This design was run with modified .lib files in place of the original ASAP7 PDK's. Gate delays, capacitances and power were changed (see the excerpt below), so these are not the results of the original ASAP7. The PDK's .lef, .gds and wire RC files are unchanged.

**src/rtl/tube_pkg.sv**
```systemverilog
// Shared constants, register layout and hex font for the seven-segment scanner.
package tube_pkg;

  localparam logic [2:0] TUBE_ADDR_LO   = 3'b000;
  localparam logic [2:0] TUBE_ADDR_HI   = 3'b010;
  localparam logic [2:0] TUBE_ADDR_CTRL = 3'b100;

  localparam logic [7:0]  SEG_OFF    = 8'hFF;
  localparam logic [15:0] CTRL_RESET = 16'h00FF;

  // Control register: upper byte lights decimal points, lower byte blanks digits.
  typedef struct packed {
    logic [7:0] dp;
    logic [7:0] blank;
  } tube_ctrl_t;

  // Active-low gfedcba pattern for one hex nibble.
  function automatic logic [6:0] hex_seg(input logic [3:0] nibble);
    logic [6:0] seg;
    case (nibble)
      4'h0: seg = 7'h40;
      4'h1: seg = 7'h79;
      4'h2: seg = 7'h24;
      4'h3: seg = 7'h30;
      4'h4: seg = 7'h19;
      4'h5: seg = 7'h12;
      4'h6: seg = 7'h02;
      4'h7: seg = 7'h78;
      4'h8: seg = 7'h00;
      4'h9: seg = 7'h10;
      4'hA: seg = 7'h08;
      4'hB: seg = 7'h03;
      4'hC: seg = 7'h46;
      4'hD: seg = 7'h21;
      4'hE: seg = 7'h06;
      default: seg = 7'h0E;
    endcase
    return seg;
  endfunction

endpackage

```
**src/rtl/tube_scan_if.sv**
```systemverilog
// CPU-side I/O bus between memorio/control32 and the tube peripheral.
interface tube_scan_if;

  logic        iowrite;
  logic        ioread;
  logic        tubectrl;
  logic [2:0]  address;
  logic [15:0] write_data;
  logic [15:0] ioread_tube;

  // Bus master (CPU side) drives strobes and data, receives readback.
  modport master (
    output iowrite,
    output ioread,
    output tubectrl,
    output address,
    output write_data,
    input  ioread_tube
  );

  // Peripheral side.
  modport slave (
    input  iowrite,
    input  ioread,
    input  tubectrl,
    input  address,
    input  write_data,
    output ioread_tube
  );

endinterface

```
**src/rtl/tube_hex_decoder.sv**
```systemverilog
// Combinational 4-to-7 hex decoder for the active-low segment cathodes.
module tube_hex_decoder
  import tube_pkg::*;
(
  input  logic [3:0] nibble,
  output logic [6:0] seg
);

  // Pure lookup through the shared font.
  always_comb begin
    seg = hex_seg(nibble);
  end

endmodule

```
**src/rtl/tube_scan.sv**
```systemverilog
// Memory-mapped 8-digit seven-segment scanner with an anti-ghost blanking gap.
module tube_scan
  import tube_pkg::*;
#(
  parameter int unsigned SCAN_DIV     = 23000,
  parameter int unsigned BLANK_CYCLES = 230
) (
  input  logic        clock,
  input  logic        reset,
  tube_scan_if.slave  bus,
  output logic [7:0]  seg_n,
  output logic [7:0]  an_n
);

  localparam int unsigned DivW = $clog2(SCAN_DIV);

  logic [15:0]     data_lo;
  logic [15:0]     data_hi;
  tube_ctrl_t      ctrl;
  logic [DivW-1:0] div_cnt;
  logic [2:0]      dig;
  logic [15:0]     rd_data;
  logic [31:0]     data_all;
  logic [3:0]      cur_nib;
  logic [6:0]      cur_seg;
  logic            slot_dark;
  logic            write_en;

  assign write_en = bus.iowrite & bus.tubectrl;

  // Register file: full 16-bit stores only, unknown addresses dropped.
  always_ff @(posedge clock) begin
    if (reset) begin
      data_lo <= '0;
      data_hi <= '0;
      ctrl    <= CTRL_RESET;
    end else if (write_en) begin
      case (bus.address)
        TUBE_ADDR_LO:   data_lo <= bus.write_data;
        TUBE_ADDR_HI:   data_hi <= bus.write_data;
        TUBE_ADDR_CTRL: ctrl    <= bus.write_data;
        default: ;
      endcase
    end
  end

  // Combinational readback; sees the pre-write value on a simultaneous store.
  always_comb begin
    rd_data = 16'h0000;
    if (bus.ioread && bus.tubectrl) begin
      case (bus.address)
        TUBE_ADDR_LO:   rd_data = data_lo;
        TUBE_ADDR_HI:   rd_data = data_hi;
        TUBE_ADDR_CTRL: rd_data = ctrl;
        default:        rd_data = 16'h0000;
      endcase
    end
  end

  assign bus.ioread_tube = rd_data;

  // Prescaler and digit counter; the digit advances when the prescaler wraps.
  always_ff @(posedge clock) begin
    if (reset) begin
      div_cnt <= '0;
      dig     <= '0;
    end else if (div_cnt == DivW'(SCAN_DIV - 1)) begin
      div_cnt <= '0;
      dig     <= dig + 3'd1;
    end else begin
      div_cnt <= div_cnt + 1'b1;
    end
  end

  assign data_all = {data_hi, data_lo};
  assign cur_nib  = data_all[{dig, 2'b00} +: 4];

  tube_hex_decoder u_hex_decoder (
    .nibble (cur_nib),
    .seg    (cur_seg)
  );

  // Anodes stay off during the slot's leading gap so the previous digit cannot ghost.
  assign slot_dark = (32'(div_cnt) < BLANK_CYCLES) || ctrl.blank[dig];

  // Registered drive, one cycle behind the counters and registers.
  always_ff @(posedge clock) begin
    if (reset || slot_dark) begin
      an_n  <= SEG_OFF;
      seg_n <= SEG_OFF;
    end else begin
      an_n  <= ~(8'b1 << dig);
      seg_n <= {~ctrl.dp[dig], cur_seg};
    end
  end

endmodule

```
**src/flat_wrapper.sv**
```systemverilog
// flat-port wrapper written by rule: the top's interface ports become plain ports
module tube_scan_flat import tube_pkg::*;
#(
  parameter int unsigned SCAN_DIV     = 23000,
  parameter int unsigned BLANK_CYCLES = 230
)
  (clock, reset, seg_n, an_n, bus_iowrite, bus_ioread, bus_tubectrl, bus_address, bus_write_data, bus_ioread_tube);
  tube_scan_if bus_i ();
  input  logic clock;
  input  logic reset;
  output logic [7:0] seg_n;
  output logic [7:0] an_n;
  input wire logic [$bits(bus_i.iowrite)-1:0] bus_iowrite;
  input wire logic [$bits(bus_i.ioread)-1:0] bus_ioread;
  input wire logic [$bits(bus_i.tubectrl)-1:0] bus_tubectrl;
  input wire logic [$bits(bus_i.address)-1:0] bus_address;
  input wire logic [$bits(bus_i.write_data)-1:0] bus_write_data;
  output wire logic [$bits(bus_i.ioread_tube)-1:0] bus_ioread_tube;
  assign bus_i.iowrite = bus_iowrite;
  assign bus_i.ioread = bus_ioread;
  assign bus_i.tubectrl = bus_tubectrl;
  assign bus_i.address = bus_address;
  assign bus_i.write_data = bus_write_data;
  assign bus_ioread_tube = bus_i.ioread_tube;
  tube_scan #(.SCAN_DIV(SCAN_DIV), .BLANK_CYCLES(BLANK_CYCLES)) u_core (.clock(clock), .reset(reset), .bus(bus_i), .seg_n(seg_n), .an_n(an_n));
endmodule
```
**config.mk**
```make
export PLATFORM = asap7
export DESIGN_NAME = tube_scan_flat
export DESIGN_NICKNAME = d
export VERILOG_FILES = /design/src/rtl/tube_pkg.sv /design/src/rtl/tube_scan_if.sv /design/src/rtl/tube_hex_decoder.sv /design/src/rtl/tube_scan.sv /design/src/flat_wrapper.sv
export SDC_FILE = /design/constraint.sdc
export NUM_CORES = 1
export LEC_CHECK = 0
export ABC_CLOCK_PERIOD_IN_PS = 460
export BC_NLDM_LIB_FILES = /design/modified/asap7sc7p5t_AO_RVT_FF_nldm_211120.lib /design/modified/asap7sc7p5t_INVBUF_RVT_FF_nldm_220122.lib /design/modified/asap7sc7p5t_OA_RVT_FF_nldm_211120.lib /design/modified/asap7sc7p5t_SIMPLE_RVT_FF_nldm_211120.lib /design/modified/asap7sc7p5t_SEQ_RVT_FF_nldm_220123.lib
export BUFFER_PORTS_ARGS = -buffer_cell BUFx2_ASAP7_75t_R
export CAP_MARGIN = 40
export CORE_MARGIN = 1
export CORE_UTILIZATION = 49
export CORNER = BC
export CTS_CLUSTER_DIAMETER = 30
export DETAILED_ROUTE_END_ITERATION = 12
export PLACE_DENSITY_LB_ADDON = 0.3
export SLEW_MARGIN = 30
export SYNTH_ARGS = -nofsm -noshare
export SYNTH_HDL_FRONTEND = slang
export SYNTH_SLANG_ARGS = --single-unit
export TNS_END_PERCENT = 20
```
**constraint.sdc**
```tcl
# times in ps, capacitances in fF
create_clock -name clock -period 460 [get_ports clock]
set_clock_uncertainty 20 [all_clocks]
set_input_delay 23 -clock clock [delete_from_list [all_inputs] [get_ports clock]]
set_output_delay 23 -clock clock [all_outputs]
set_load 3 [all_outputs]
```
**asap7_excerpts/config.mk**
```make
# Excerpt of asap7/config.mk
# A value set with ?= is a default, which the design's own settings replace.
export DONT_USE_CELLS          = *x1p*_ASAP7* *xp*_ASAP7*
export DONT_USE_CELLS          += SDF* ICG*
export MIN_ROUTING_LAYER       ?= M2
export MIN_CLK_ROUTING_LAYER   ?= M4
export MAX_ROUTING_LAYER       ?= M7
```
**asap7_excerpts/tech.lef**
```lef
# Excerpt of asap7/lef/asap7_tech_1x_201209.lef
LAYER M2
  TYPE ROUTING ;
  DIRECTION HORIZONTAL ;
  WIDTH 0.018 ;
  PITCH 0.045 0.036 ;
END M2
LAYER M3
  TYPE ROUTING ;
  DIRECTION VERTICAL ;
  PITCH 0.036 ;
  WIDTH 0.018 ;
END M3
LAYER M4
  TYPE ROUTING ;
  DIRECTION HORIZONTAL ;
  PITCH 0.048 ;
  WIDTH 0.024 ;
END M4
LAYER M5
  TYPE ROUTING ;
  DIRECTION VERTICAL ;
  PITCH 0.048 ;
  WIDTH 0.024 ;
END M5
LAYER M6
  TYPE ROUTING ;
  DIRECTION HORIZONTAL ;
  PITCH 0.064 ;
  WIDTH 0.032 ;
END M6
LAYER M7
  TYPE ROUTING ;
  DIRECTION VERTICAL ;
  PITCH 0.064 ;
  WIDTH 0.032 ;
  TYPE ROUTING ;
  DIRECTION VERTICAL ;
END M7
# Excerpt of asap7/lef/asap7sc7p5t_28_R_1x_220121a.lef
SITE asap7sc7p5t
  CLASS CORE ;
  SIZE 0.054 BY 0.270 ;
END asap7sc7p5t
```
**asap7_excerpts/setRC.tcl**
```tcl
# Excerpt of asap7/setRC.tcl
# Resistance in kohm and capacitance in fF, per um of wire. Final timing uses extracted values instead.
set_layer_rc -layer M2 -resistance 4.62311E-02 -capacitance 1.84542E-01
set_layer_rc -layer M3 -resistance 3.63251E-02 -capacitance 1.53955E-01
set_layer_rc -layer M4 -resistance 2.03083E-02 -capacitance 1.89434E-01
set_layer_rc -layer M5 -resistance 1.93005E-02 -capacitance 1.71593E-01
set_layer_rc -layer M6 -resistance 1.18619E-02 -capacitance 1.76146E-01
set_layer_rc -layer M7 -resistance 1.25311E-02 -capacitance 1.47030E-01
set_wire_rc -signal -resistance 3.23151E-02 -capacitance 1.73323E-01
set_wire_rc -clock -resistance 5.13971E-02 -capacitance 1.44549E-01
```
**asap7_excerpts/modified/cells.lib**
```liberty
/* modified .lib: these are not the original PDK's values */
/* Excerpt of the modified library that the flow read. It holds, for a selection of cell families,
   the type with the most total area after synthesis (run 1). It also covers part of the worst setup
   path after synthesis (run 1). Delay tables are given for some arcs of that path, cut to the rows
   and columns near its slews and loads. The other tables are samples, cut to their first index
   points. Units and nominal conditions, the same in each file, are given once. Everything else is
   left out. */
/* /design/modified/asap7sc7p5t_AO_RVT_FF_nldm_211120.lib (modified) */
library (asap7sc7p5t_AO_RVT_FF_nldm_211120) {
  delay_model : table_lookup;
  capacitive_load_unit (1,ff);
  leakage_power_unit : "1pW";
  time_unit : "1ps";
  voltage_unit : "1V";
  nom_voltage : 0.77;
  lu_table_template (delay_template_7x7_x1) {
    variable_1 : input_net_transition;
    variable_2 : total_output_net_capacitance;
  }
  cell (AO21x1_ASAP7_75t_R) {
    area : 0.08748;
    leakage_power () {
      value : 70.533;
    }
    pin (Y) {
      direction : output;
      function : "(A1 * A2) + (B)";
      timing () {
        related_pin : "A1";
        timing_sense : positive_unate;
        timing_type : combinational;
        cell_rise (delay_template_7x7_x1) {
          index_1 ("5, 10, 20");
          index_2 ("0.72, 1.44");
          values ( \
            "14.3974, 17.0535", \
            "15.4226, 18.0829", \
            "17.1199, 19.8289" \
          );
        }
      }
    }
    pin (A1) {
      direction : input;
      capacitance : 0.644808;
      rise_capacitance : 0.644808;
      fall_capacitance : 0.636061;
    }
    pin (A2) {
      direction : input;
      capacitance : 0.65954;
      rise_capacitance : 0.65954;
      fall_capacitance : 0.659361;
    }
    pin (B) {
      direction : input;
      capacitance : 0.659842;
      rise_capacitance : 0.651891;
      fall_capacitance : 0.659842;
    }
  }
}
/* /design/modified/asap7sc7p5t_INVBUF_RVT_FF_nldm_220122.lib (modified) */
library (asap7sc7p5t_INVBUF_RVT_FF_nldm_211120) {
  lu_table_template (delay_template_7x7_x1) {
    variable_1 : input_net_transition;
    variable_2 : total_output_net_capacitance;
  }
  cell (BUFx2_ASAP7_75t_R) {
    area : 0.0729;
    leakage_power () {
      value : 93.9369;
    }
    pin (Y) {
      direction : output;
      function : "A";
      timing () {
        related_pin : "A";
        timing_sense : positive_unate;
        timing_type : combinational;
        cell_rise (delay_template_7x7_x1) {
          index_1 ("5, 10, 20");
          index_2 ("1.44, 2.88, 5.76");
          values ( \
            "18.3512, 21.6585, 27.5231", \
            "20.5562, 23.8551, 29.7233", \
            "24.464, 27.7423, 33.5956" \
          );
        }
      }
    }
    pin (A) {
      direction : input;
      capacitance : 0.657828;
      rise_capacitance : 0.657828;
      fall_capacitance : 0.657445;
    }
  }
  cell (INVx1_ASAP7_75t_R) {
    area : 0.04374;
    leakage_power () {
      value : 21.2005;
    }
    pin (Y) {
      direction : output;
      function : "!A";
      timing () {
        related_pin : "A";
        timing_sense : negative_unate;
        timing_type : combinational;
        cell_rise (delay_template_7x7_x1) {
          index_1 ("5, 10, 20");
          index_2 ("0.72, 1.44");
          values ( \
            "5.81731, 8.02926", \
            "7.47277, 9.91282", \
            "9.81556, 13.0567" \
          );
        }
      }
    }
    pin (A) {
      direction : input;
      capacitance : 0.519624;
      rise_capacitance : 0.519595;
      fall_capacitance : 0.519624;
    }
  }
}
/* /design/modified/asap7sc7p5t_OA_RVT_FF_nldm_211120.lib (modified) */
library (asap7sc7p5t_OA_RVT_FF_nldm_211120) {
  lu_table_template (delay_template_7x7_x1) {
    variable_1 : input_net_transition;
    variable_2 : total_output_net_capacitance;
  }
  power_lut_template (power_template_7x7_x1) {
    variable_1 : input_transition_time;
    variable_2 : total_output_net_capacitance;
  }
  cell (OA211x2_ASAP7_75t_R) {
    area : 0.11664;
    leakage_power () {
      value : 102.179;
    }
    pin (Y) {
      direction : output;
      function : "(A1 * B * C) + (A2 * B * C)";
      timing () {
        related_pin : "A1";
        timing_sense : positive_unate;
        timing_type : combinational;
        cell_rise (delay_template_7x7_x1) {
          index_1 ("5, 10, 20");
          index_2 ("1.44, 2.88, 5.76");
          values ( \
            "24.0052, 27.5819, 33.4894", \
            "25.7656, 29.2237, 35.1596", \
            "29.155, 32.6971, 38.6106" \
          );
        }
      }
      internal_power () {
        related_pin : "C";
        when : "(!A1 * A2 * B)";
        rise_power (power_template_7x7_x1) {
          index_1 ("5, 10, 20");
          index_2 ("1.44, 2.88");
          values ( \
            "0.312014, 0.32017", \
            "0.30912, 0.317001", \
            "0.305529, 0.312186" \
          );
        }
      }
    }
    pin (A1) {
      direction : input;
      capacitance : 0.432933;
      rise_capacitance : 0.429311;
      fall_capacitance : 0.432933;
    }
    pin (A2) {
      direction : input;
      capacitance : 0.456335;
      rise_capacitance : 0.456054;
      fall_capacitance : 0.456335;
    }
    pin (B) {
      direction : input;
      capacitance : 0.349614;
      rise_capacitance : 0.349614;
      fall_capacitance : 0.344233;
    }
    pin (C) {
      direction : input;
      capacitance : 0.357809;
      rise_capacitance : 0.357809;
      fall_capacitance : 0.351314;
    }
  }
}
/* /design/modified/asap7sc7p5t_SIMPLE_RVT_FF_nldm_211120.lib (modified) */
library (asap7sc7p5t_SIMPLE_RVT_FF_nldm_250407) {
  lu_table_template (delay_template_7x7) {
    variable_1 : input_net_transition;
    variable_2 : total_output_net_capacitance;
  }
  power_lut_template (power_template_7x7) {
    variable_1 : input_transition_time;
    variable_2 : total_output_net_capacitance;
  }
  cell (AND2x2_ASAP7_75t_R) {
    area : 0.08748;
    cell_leakage_power : 81.3367;
    leakage_power () {
      value : 81.3367;
    }
    pin (Y) {
      direction : output;
      function : "(A * B)";
    }
    pin (A) {
      direction : input;
      capacitance : 0.639046;
      rise_capacitance : 0.639046;
      fall_capacitance : 0.626287;
    }
    pin (B) {
      direction : input;
      capacitance : 0.652022;
      rise_capacitance : 0.651037;
      fall_capacitance : 0.652022;
    }
  }
  cell (AND2x4_ASAP7_75t_R) {
    area : 0.1458;
    pin (Y) {
      direction : output;
      function : "(A * B)";
      timing () {
        related_pin : "B";
        timing_sense : positive_unate;
        timing_type : combinational;
        cell_rise (delay_template_7x7) {
          index_1 ("10, 20");
          index_2 ("2.88, 5.76, 11.52");
          values ( \
            "27.136, 31.4972, 39.0495", \
            "31.6479, 36.0348, 43.5846" \
          );
        }
      }
    }
    pin (A) {
      direction : input;
      capacitance : 1.27497;
      rise_capacitance : 1.27497;
      fall_capacitance : 1.24942;
    }
    pin (B) {
      direction : input;
      capacitance : 1.22865;
      rise_capacitance : 1.22647;
      fall_capacitance : 1.22865;
    }
  }
  cell (MAJx2_ASAP7_75t_R) {
    area : 0.13122;
    cell_leakage_power : 96.6396;
    leakage_power () {
      value : 96.6396;
    }
    pin (Y) {
      direction : output;
      function : "(A * B) + (A * C) + (B * C)";
      timing () {
        related_pin : "A";
        timing_sense : positive_unate;
        timing_type : combinational;
        cell_rise (delay_template_7x7) {
          index_1 ("5, 10, 20");
          index_2 ("1.44, 2.88, 5.76");
          values ( \
            "25.2862, 29.1983, 35.8907", \
            "27.4838, 31.3899, 38.066", \
            "31.8311, 35.7255, 42.3862" \
          );
        }
      }
    }
    pin (A) {
      direction : input;
      capacitance : 0.514869;
      rise_capacitance : 0.514869;
      fall_capacitance : 0.514631;
    }
    pin (B) {
      direction : input;
      capacitance : 0.975546;
      rise_capacitance : 0.966927;
      fall_capacitance : 0.975546;
    }
    pin (C) {
      direction : input;
      capacitance : 0.840107;
      rise_capacitance : 0.838118;
      fall_capacitance : 0.840107;
    }
  }
  cell (NAND2x1_ASAP7_75t_R) {
    area : 0.08748;
    cell_leakage_power : 57.688;
    leakage_power () {
      value : 57.688;
    }
    pin (Y) {
      direction : output;
      function : "(!A) + (!B)";
      timing () {
        related_pin : "A";
        timing_sense : negative_unate;
        timing_type : combinational;
        cell_rise (delay_template_7x7) {
          index_1 ("5, 10, 20");
          index_2 ("0.72, 1.44, 2.88");
          values ( \
            "12.6406, 15.9042, 22.2484", \
            "15.3122, 18.5954, 24.9827", \
            "20.0397, 23.9462, 30.5853" \
          );
        }
      }
      internal_power () {
        related_pin : "B";
        rise_power (power_template_7x7) {
          index_1 ("5, 10, 20");
          index_2 ("0.72, 1.44, 2.88");
          values ( \
            "0.385898, 0.421911, 0.454863", \
            "0.351962, 0.383207, 0.41955", \
            "0.339964, 0.358656, 0.383733" \
          );
        }
      }
    }
    pin (A) {
      direction : input;
      capacitance : 1.15451;
      rise_capacitance : 1.15451;
      fall_capacitance : 1.11848;
    }
    pin (B) {
      direction : input;
      capacitance : 1.15619;
      rise_capacitance : 1.15447;
      fall_capacitance : 1.15619;
    }
  }
  cell (NOR2x1_ASAP7_75t_R) {
    area : 0.08748;
    cell_leakage_power : 43.1205;
    leakage_power () {
      value : 43.1205;
    }
    pin (Y) {
      direction : output;
      function : "(!A * !B)";
      timing () {
        related_pin : "A";
        timing_sense : negative_unate;
        timing_type : combinational;
        cell_rise (delay_template_7x7) {
          index_1 ("5, 10, 20");
          index_2 ("0.72, 1.44, 2.88");
          values ( \
            "7.34494, 9.38989, 13.3896", \
            "8.66425, 10.7745, 14.7941", \
            "10.3639, 12.8799, 17.3464" \
          );
        }
      }
    }
    pin (A) {
      direction : input;
      capacitance : 1.14391;
      rise_capacitance : 1.10539;
      fall_capacitance : 1.14391;
    }
    pin (B) {
      direction : input;
      capacitance : 1.1594;
      rise_capacitance : 1.1594;
      fall_capacitance : 1.15734;
    }
  }
  cell (OR3x1_ASAP7_75t_R) {
    area : 0.08748;
    cell_leakage_power : 74.9909;
    leakage_power () {
      value : 74.9909;
    }
    pin (Y) {
      direction : output;
      function : "(A) + (B) + (C)";
    }
    pin (A) {
      direction : input;
      capacitance : 0.712528;
      rise_capacitance : 0.712528;
      fall_capacitance : 0.711189;
    }
    pin (B) {
      direction : input;
      capacitance : 0.668374;
      rise_capacitance : 0.655591;
      fall_capacitance : 0.668374;
    }
    pin (C) {
      direction : input;
      capacitance : 0.704432;
      rise_capacitance : 0.690148;
      fall_capacitance : 0.704432;
    }
  }
  cell (OR3x2_ASAP7_75t_R) {
    area : 0.10206;
    pin (Y) {
      direction : output;
      function : "(A) + (B) + (C)";
      timing () {
        related_pin : "C";
        timing_sense : positive_unate;
        timing_type : combinational;
        cell_fall (delay_template_7x7) {
          index_1 ("20, 40");
          index_2 ("1.44, 2.88, 5.76");
          values ( \
            "37.562, 41.6133, 48.1761", \
            "41.6696, 45.8069, 52.4632" \
          );
        }
      }
    }
    pin (A) {
      direction : input;
      capacitance : 0.713482;
      rise_capacitance : 0.713482;
      fall_capacitance : 0.712354;
    }
    pin (B) {
      direction : input;
      capacitance : 0.668316;
      rise_capacitance : 0.655408;
      fall_capacitance : 0.668316;
    }
    pin (C) {
      direction : input;
      capacitance : 0.701315;
      rise_capacitance : 0.687101;
      fall_capacitance : 0.701315;
    }
  }
  cell (OR5x2_ASAP7_75t_R) {
    area : 0.13122;
    pin (Y) {
      direction : output;
      function : "(A) + (B) + (C) + (D) + (E)";
      timing () {
        related_pin : "A";
        timing_sense : positive_unate;
        timing_type : combinational;
        cell_fall (delay_template_7x7) {
          index_1 ("40, 80, 160");
          index_2 ("1.44, 2.88, 5.76");
          values ( \
            "57.0352, 61.9747, 69.9208", \
            "69.627, 74.5664, 82.5956", \
            "88.4165, 93.4824, 101.523" \
          );
        }
      }
    }
    pin (A) {
      direction : input;
      capacitance : 0.618317;
      rise_capacitance : 0.618317;
      fall_capacitance : 0.616681;
    }
    pin (B) {
      direction : input;
      capacitance : 0.569572;
      rise_capacitance : 0.557182;
      fall_capacitance : 0.569572;
    }
    pin (C) {
      direction : input;
      capacitance : 0.567404;
      rise_capacitance : 0.554261;
      fall_capacitance : 0.567404;
    }
    pin (D) {
      direction : input;
      capacitance : 0.567269;
      rise_capacitance : 0.553309;
      fall_capacitance : 0.567269;
    }
    pin (E) {
      direction : input;
      capacitance : 0.613019;
      rise_capacitance : 0.598257;
      fall_capacitance : 0.613019;
    }
  }
  cell (XNOR2x2_ASAP7_75t_R) {
    area : 0.16038;
    cell_leakage_power : 143.559;
    leakage_power () {
      value : 143.559;
    }
    pin (Y) {
      direction : output;
      function : "(A * B) + (!A * !B)";
    }
    pin (A) {
      direction : input;
      capacitance : 0.909082;
      rise_capacitance : 0.903697;
      fall_capacitance : 0.909082;
    }
    pin (B) {
      direction : input;
      capacitance : 0.852046;
      rise_capacitance : 0.852046;
      fall_capacitance : 0.771302;
    }
  }
  cell (XOR2x2_ASAP7_75t_R) {
    area : 0.16038;
    pin (Y) {
      direction : output;
      function : "(A * !B) + (!A * B)";
      timing () {
        related_pin : "B";
        timing_sense : non_unate;
        timing_type : combinational;
        cell_rise (delay_template_7x7) {
          index_1 ("5, 10, 20, 40");
          index_2 ("1.44, 2.88");
          values ( \
            "38.0101, 42.1992", \
            "40.6274, 44.8285", \
            "45.3637, 49.5611", \
            "52.4498, 56.6285" \
          );
        }
      }
    }
    pin (A) {
      direction : input;
      capacitance : 0.836494;
      rise_capacitance : 0.771724;
      fall_capacitance : 0.836494;
    }
    pin (B) {
      direction : input;
      capacitance : 0.908662;
      rise_capacitance : 0.908662;
      fall_capacitance : 0.903168;
    }
  }
}
/* /design/modified/asap7sc7p5t_SEQ_RVT_FF_nldm_220123.lib (modified) */
library (asap7sc7p5t_SEQ_RVT_FF_nldm_220123) {
  lu_table_template (delay_template_7x7) {
    variable_1 : input_net_transition;
    variable_2 : total_output_net_capacitance;
  }
  power_lut_template (passive_power_template_7x1) {
    variable_1 : input_transition_time;
  }
  cell (DFFHQNx1_ASAP7_75t_R) {
    area : 0.2916;
    leakage_power () {
      value : 123.572;
    }
    pin (QN) {
      direction : output;
      function : "IQN";
      timing () {
        related_pin : "CLK";
        timing_sense : non_unate;
        timing_type : rising_edge;
        cell_fall (delay_template_7x7) {
          index_1 ("5, 10, 20");
          index_2 ("1.44, 2.88, 5.76");
          values ( \
            "60.8413, 70.6613, 85.7233", \
            "63.4391, 73.2615, 88.3218", \
            "68.0563, 77.8683, 92.9336" \
          );
        }
      }
    }
    pin (CLK) {
      direction : input;
      capacitance : 0.553331;
      rise_capacitance : 0.548496;
      fall_capacitance : 0.553331;
      internal_power () {
        when : "(!D * !QN)";
        fall_power (passive_power_template_7x1) {
          index_1 ("5, 10");
          values ( \
            "0.868626, 0.861615" \
          );
        }
      }
    }
    pin (D) {
      direction : input;
      capacitance : 0.658631;
      rise_capacitance : 0.658631;
      fall_capacitance : 0.656411;
    }
    ff (IQN,IQNN) {
      clocked_on : "CLK";
      next_state : "!D";
    }
  }
}
```
The following results are with the modified .lib, not the original.
# Cells and area after synthesis (run 1), for the excerpt's cell types
[synth_cell_usage] lib_cell="DFFHQNx1" n=82 area_um2=23.911
[synth_cell_usage] lib_cell="NAND2x1" n=75 area_um2=6.561
[synth_cell_usage] lib_cell="OA211x2" n=52 area_um2=6.065
[synth_cell_usage] lib_cell="BUFx2" n=71 area_um2=5.176
[synth_cell_usage] lib_cell="AND2x2" n=54 area_um2=4.724
[synth_cell_usage] lib_cell="AO21x1" n=35 area_um2=3.062
[synth_cell_usage] lib_cell="OR3x1" n=15 area_um2=1.312
[synth_cell_usage] lib_cell="INVx1" n=29 area_um2=1.268
[synth_cell_usage] lib_cell="NOR2x1" n=6 area_um2=0.525
[synth_cell_usage] lib_cell="XNOR2x2" n=3 area_um2=0.481
[synth_cell_usage] lib_cell="XOR2x2" n=3 area_um2=0.481
[synth_cell_usage] lib_cell="OR3x2" n=3 area_um2=0.306
[synth_cell_usage] lib_cell="AND2x4" n=1 area_um2=0.146
[synth_cell_usage] lib_cell="MAJx2" n=1 area_um2=0.131
[synth_cell_usage] lib_cell="OR5x2" n=1 area_um2=0.131
[synth_cell_usage] lib_cell="types not in the excerpt (20)" n=90 area_um2=10.541
[synth_cell_usage] lib_cell="total" n=521 area_um2=64.823

# Slew, load and delay along the worst setup path after synthesis (run 1)
# OpenSTA, ideal clock, no wires.
[synth_launch] kind="reg-to-reg" launch_clock_arrival_ps=0.0
[synth_path_arcs] lib_cell="DFFHQNx1" arc="CLK -> QN" edges="rise -> fall" input_slew_ps=0.0 fanout=5 load_cap_fF=3.77 cell_delay_ps=72.7
[synth_path_arcs] lib_cell="OR5x2" arc="A -> Y" edges="fall -> fall" input_slew_ps=49.2 fanout=5 load_cap_fF=3.84 cell_delay_ps=67.5
[synth_path_arcs] lib_cell="OR4x2" arc="D -> Y" edges="fall -> fall" input_slew_ps=29.0 fanout=4 load_cap_fF=3.16 cell_delay_ps=54.0
[synth_path_arcs] lib_cell="OR3x2" arc="C -> Y" edges="fall -> fall" input_slew_ps=24.1 fanout=4 load_cap_fF=3.16 cell_delay_ps=43.1
[synth_path_arcs] lib_cell="OR3x2" arc="C -> Y" edges="fall -> fall" input_slew_ps=21.5 fanout=4 load_cap_fF=3.15 cell_delay_ps=42.5
[synth_path_arcs] lib_cell="OR3x2" arc="C -> Y" edges="fall -> fall" input_slew_ps=21.7 fanout=2 load_cap_fF=1.58 cell_delay_ps=38.3
[synth_path_arcs] lib_cell="XOR2x2" arc="B -> Y" edges="fall -> rise" input_slew_ps=15.9 fanout=1 load_cap_fF=1.23 cell_delay_ps=42.8
[synth_path_arcs] lib_cell="AND2x4" arc="B -> Y" edges="rise -> rise" input_slew_ps=14.0 fanout=1 load_cap_fF=0.66 cell_delay_ps=25.6
[synth_capture] arrival_ps=386.6 t_required_ps=413.8 path_slack_ps=27.2

The following results are with the modified .lib, not the original.
==> results of run 1 <==
## Yosys cell counts (all sizes together) (6+ instances only)
master  instances  area [um^2]
OR4             7        0.729
OAI21           6        0.700
BUF            72         5.26
NAND2          75         6.56
AND2           55         4.87
AO221           8         1.17
NOR2            6        0.525
OR3            19         1.75
AO21           35         3.06
INV            29         1.27
AND3           16         1.40
OR2            15         1.43
OAI22          14         2.04
DFFHQN         82         23.9
OA21            6        0.612
OA211          52         6.07
## power by group
group | internal [mW] | switching, mW | total, mW | leakage, nW
clock network | 0.0795 | 0.101 | 0.180 | 1.57
logic | 0.0330 | 0.0270 | 0.0600 | 34.1
registers | 0.324 | 0.00429 | 0.329 | 10.3
total | 0.437 | 0.132 | 0.569 | 45.9
## flip-flops by register name, indices dropped and copies added, names as in the netlist
register and flops:
u_core.ctrl 16, u_core.div_cnt 15, u_core.an_n 8, u_core.data_hi 16, u_core.seg_n 8, u_core.dig 3
u_core.data_lo 16
## final timing paths
check                                        start            endpoint  slack, ps  depth (start not counted)
worst min-delay path            bus_write_data[11]  u_core.data_hi[11]          4                          5
worst min register to register      u_core.ctrl[0]      u_core.ctrl[0]         63                          2
worst max register to register   u_core.div_cnt[4]  u_core.div_cnt[14]         20                          7
worst max-delay path             u_core.div_cnt[4]  u_core.div_cnt[14]         20                          7
## final cells by class
type,count,area [um^2]
fillers,676,55.6
multi-input cells,338,34.4
flip-flops and latches,82,23.9
repair buffers,137,10.3
well taps,84,2.45
clock buffers,12,1.56
inverters,29,1.27
clock inverters,4,0.350
## per-layer routing
layer  GRT usage  up-vias
M5        0.0256        0
M3         0.177      270
M2         0.209     2521
M7             0        -
M1             -     1908
M6             0        0
M4        0.0340       39
## stage by stage
step / power, mW / area (um^2)
2_1_floorplan: 0.383 / 64.8
3_3_place_gp: 0.391 / 67.4
3_5_place_dp: 0.391 / 67.4
4_1_cts: 0.570 / 74.2
5_1_grt: 0.580 / 74.2
6_report: 0.569 / 74.2
## logic make-up (layout without fill, tap and decap cells)
kind of cell	Yosys count	count (layout)	synth area share
AO/OA/AOI/OAI	133	133	0.238
XOR/XNOR	6	6	0.0148
AND/OR/NAND/NOR	198	198	0.276
buffers and inverters	101	182	0.101
flip-flops	82	82	0.369
adder cells (fa/ha/maj)	1	1	0.00202
## tightest hold or removal path, delay by kind of cell
kind	cells	cell delay [ps]
compound gates	1	27
buf+inv	4	71
==> results.md, run 1 <==
* Status: finished, final reports clean
* Vias in the first global route at 4388
* Clock latency on the worst-skew pair at 75 ps
* Post-place setup slack at 22.7 ps
* CTS buffer count at 9
* Syn avg cell area at 0.124 um^2
* Worst setup margin at 20.3 ps
* Power Density at 7670 nW/um^2
* Postcts setup bufs at 0
* Post-Layout Cell Count at 686
* Crit path buf inv count at 0
* Slew Limit Fails at 0
* Root Buffer: BUFx4
* Final core occ at 0.572
* Max Clk Rate at 2270 MHz
* Resized Gates After CTS at 0
* Worst Path Required at 501 ps
* Core area at 130 um^2
* Wire length on M2 at 502 um
* Relative slew slack at 0.517
* MaxCap Viol Count at 0
* Remaining Overflow, GRT at 0
* P&R area growth vs syn at 14.5%
* RSZ-0062 raised after global routing: no
* Number of sinks on the clock net at 82
* M4 WL at 128 um
* Most common cell after layout, fill and taps aside: BUFx2
* Worst Hold Class: in -> reg
* Die area at 182 um^2
* Vias per inst at 6.91
* CP arrival at 480 ps
* Worst-Margin Slew at 154 ps
* Drt total wl at 1.30 mm
* Die width at 13.5 um
* DRC Markers at 0
* Placed Instances at 602
* Hold slack at 3.95 ps
* Final setup fails at 0
* Async SR Flop Fraction at 0
* Pleak at 45.9 nW
* Iter 0 DRT Violations at 105
* Global-route wire length before repair at 2.10 mm
* Mapped Cells at 521
* Mapped Area at 64.8 um^2
* Ratio of cells with drive above 1 in the final layout at 0.493
* Largest net degree at the start of global routing at 47
* Crit path max-delay family: simple AND/OR/NAND/NOR gates
* # diodes at 0
* Starting Density at 0.499
* CTS tree: built
* Period utilisation layout at 0.956
* Register bit total from synthesis at 82
* Crit-path max FO at 5
* VDD IR-drop max at 2.36 mV
* Crit Path Class: reg -> reg
* Slowest CP cell: DFFHQNx1
* Routed WL per cell at 1.89 um
* Worst Setup End Kind: flip-flop
* DR vias at 4738
* DRT Pass-1 Iters at 4
* Synth warn at 2
* M3 routed WL at 630 um
* Fin. Hold Viols at 0
* CTS Hold Bufs at 67
* H-tree depth at 3
* Hpwl dp at 890 um
* CTS clk-pin slew, worst paths at 28 ps
* Final net count at 621
* Final min period at 440 ps
* Setup TNS at 0 ps
* Tot GR Track Use at 0.0910
* Synthesized Nets at 545
* ANT nets after route at 0
* Seq/Total Area, Yosys at 0.369
* Final GP Congestion at 0.554
* Synth Flop Type: DFFHQNx1
* Die height at 13.5 um
* Commonest cells after routing, fill and taps aside: 123 x BUFx2, 82 x DFFHQNx1, 75 x NAND2x1
* PortBufs at 55
* # IOs at 56
* CP Cell Sequence: OR5x2 -> OR4x2 -> OR3x2 -> OR3x2 -> OR3x2 -> XOR2x2 -> AND2x4
* CP max stage delay at 82 ps
* CP dominant cell by count: OR3x2
* Setup crit start kind: flip-flop
* Top Layer Used: M5
* Placement row count at 42
* Clock buffer depth at 2
* Library cells used by synthesis at 35
Note: power is estimated with default switching activity, not from simulation.
==> inputs of run 2 (changes only) <==
Settings changed: CORE_UTILIZATION 49 to 40.
The following results are with the modified .lib, not the original.
==> run 2 against run 1 <==
Net effect:
- core utilization shrank 9.7 points
- flip-flop and latch count is the same
- sequential power barely moved
- critical endpoint unchanged
- highest routed layer unchanged
==> results.md, run 2 (synthesis results as in run 1) <==
* Crit path max-delay family: simple AND/OR/NAND/NOR gates
* Number of sinks on the clock net at 82 (unchanged)
* Core area at 158 um^2 (+21%)
* ANT nets after route at 0 (unchanged)
* Iter 0 DRT Violations at 79 (-25%)
* Relative slew slack at 0.510 (-0.00741)
* Worst Setup End Kind: flip-flop
* Worst Hold Class: in -> reg
* CTS clk-pin slew, worst paths at 28 ps (about the same)
* M4 WL at 113 um (-12%)
* Placed Instances at 612 (+1.7%)
* Setup crit start kind: flip-flop
* Commonest cells after routing, fill and taps aside: 123 x BUFx2, 82 x DFFHQNx1, 75 x NAND2x1
* RSZ-0062 raised after global routing: no
* Final net count at 623 (+0.32%)
* Final Instance Area at 74.8 um^2 (+0.81%)
* Clock latency on the worst-skew pair at 74 ps (about the same)
* Slew Limit Fails at 0 (unchanged)
* Crit path buf inv count at 0 (unchanged)
* Worst-Margin Slew at 157 ps (+2.37 ps)
* PortBufs at 55 (unchanged)
* Area after DPL at 67.8 um^2 (+0.69%)
* Global-route wire length before repair at 2.15 mm (+2.4%)
* CP arrival at 476 ps (-4 ps)
* MaxCap Viol Count at 0 (unchanged)
* VDD IR-drop max at 2.20 mV (-6.7%)
* # diodes at 0 (unchanged)
* Final GP Congestion at 0.591 (+6.7%)
* Final min period at 436 ps (-3.39 ps)
* Largest registers: u_core.ctrl x16, u_core.data_hi x16, u_core.data_lo x16
* Vias per inst at 6.79 (-1.6%)
* Slowest CP cell: DFFHQNx1
* Die height at 14.7 um (+9.1%)
* Resized Gates After CTS at 0 (unchanged)
* Filler Cell Count at 848 (+25%)
* DRC Markers at 0 (unchanged)
* DR vias at 4729 (-0.19%)
* Final setup fails at 0 (unchanged)
* M3 routed WL at 633 um (+0.48%)
* DRT Pass-1 Iters at 4 (unchanged)
* Period utilisation layout at 0.948 (-0.00737)
* Routed WL per cell at 1.93 um (+2.0%)
* Total power at 577 uW (+1.4%)
* Status: finished, final reports clean
* Worst Path Required at 500 ps (about the same)
* CTS buffer count at 9 (unchanged)
* Crit Path Class: reg -> reg
* Pleak at 46.6 nW (+1.5%)
* Crit-path max FO at 5 (unchanged)
* Clock buffer depth at 2 (unchanged)
* H-tree depth at 3 (unchanged)
* # IOs at 56 (unchanged)
* Setup TNS at 0 ps (unchanged)
* Post-Layout Cell Count at 696 (+1.5%)
* Most common cell after layout, fill and taps aside: BUFx2
* Ratio of cells with drive above 1 in the final layout at 0.498 (+0.00499)
* Postcts setup bufs at 0 (unchanged)
* Die width at 14.7 um (+9.1%)
* CP dominant cell by count: OR3x2
* Wire length on M2 at 562 um (+12%)
* Vias in the first global route at 4437 (+1.1%)
* Die area at 217 um^2 (+19%)
* CP Cell Sequence: OR5x2 -> OR4x2 -> OR3x2 -> OR3x2 -> OR3x2 -> XOR2x2 -> AND2x4
* Hpwl dp at 924 um (+3.9%)
* Remaining Overflow, GRT at 0 (unchanged)
* Tot GR Track Use at 0.0783 (-0.0126)
* Placement row count at 46 (+9.5%)
* Largest net degree at the start of global routing at 47 (unchanged)
* Max Clk Rate at 2290 MHz (+0.78%)
* Drt total wl at 1.34 mm (+3.5%)
* Fin. Hold Viols at 0 (unchanged)
* P&R area growth vs syn at 15.4%
* Starting Density at 0.411 (-0.0880)
* CP max stage delay at 82 ps (about the same)
* CTS tree: built
* Root Buffer: BUFx4
* Power Density at 7710 nW/um^2 (+0.62%)
run 2: path summary, 6_finish.rpt:
path | startpoint | to | slack (ps) | cells after the start
worst max-delay path | u_core.div_cnt[4] | u_core.div_cnt[14] | 24 | 7
worst min-delay path | bus_write_data[15] | u_core.data_lo[15] | 5 | 5
worst max register to register | u_core.div_cnt[4] | u_core.div_cnt[14] | 24 | 7
worst min register to register | u_core.ctrl[6] | u_core.ctrl[6] | 63 | 2
run 2: layer usage:
| layer | global-route usage | vias up | share of wire |
|---|---|---|---|
| M7 | 0 | - | 0 |
| M6 | 0 | 0 | 0 |
| M5 | 0.0201 | 0 | 0.022 |
| M4 | 0.0261 | 34 | 0.084 |
| M3 | 0.150 | 224 | 0.47 |
| M2 | 0.186 | 2559 | 0.42 |
| M1 | - | 1912 | - |
run 2: worst reg2reg max path, stage delays in order (launching register included):
cell and delay [ps]:
DFFHQNx1 82, OR5x2 70, OR4x2 56, OR3x2 44
OR3x2 43, OR3x2 39, XOR2x2 43, AND2x4 26
run 2: where the power goes:
| group | switching [mW] | internal [mW] | total [mW] |
|---|---|---|---|
| Sequential | 0.00435 | 0.324 | 0.329 |
| Combinational | 0.0270 | 0.0329 | 0.0599 |
| Clock | 0.101 | 0.0874 | 0.189 |
run 2: timing repair:
item	4_1_cts	5_1_grt
setup endpoints to repair	0	0
endpoints found under the hold margin	48	0
hold buffers	68	0
run 2: final cells by class:
type / count / area (um^2) / share of cell area
multi-input cells: 338 / 34.4 / 0.459
flip-flops and latches: 82 / 23.9 / 0.320
repair buffers: 139 / 10.5 / 0.141
well taps: 92 / 2.68 / 0.0359
clock buffers: 13 / 1.74 / 0.0232
inverters: 29 / 1.27 / 0.0170
clock inverters: 3 / 0.306 / 0.00409
run 2: metrics by stage:
stage          utilization  hold WS (ps)  worst slack (ps)
2_1_floorplan            -          24.9              27.2
3_3_place_gp         0.430          32.0              26.5
3_5_place_dp         0.430          32.7              24.3
4_1_cts              0.475          2.51              23.7
5_1_grt              0.475          2.35              14.3
6_report             0.475          5.31              23.7
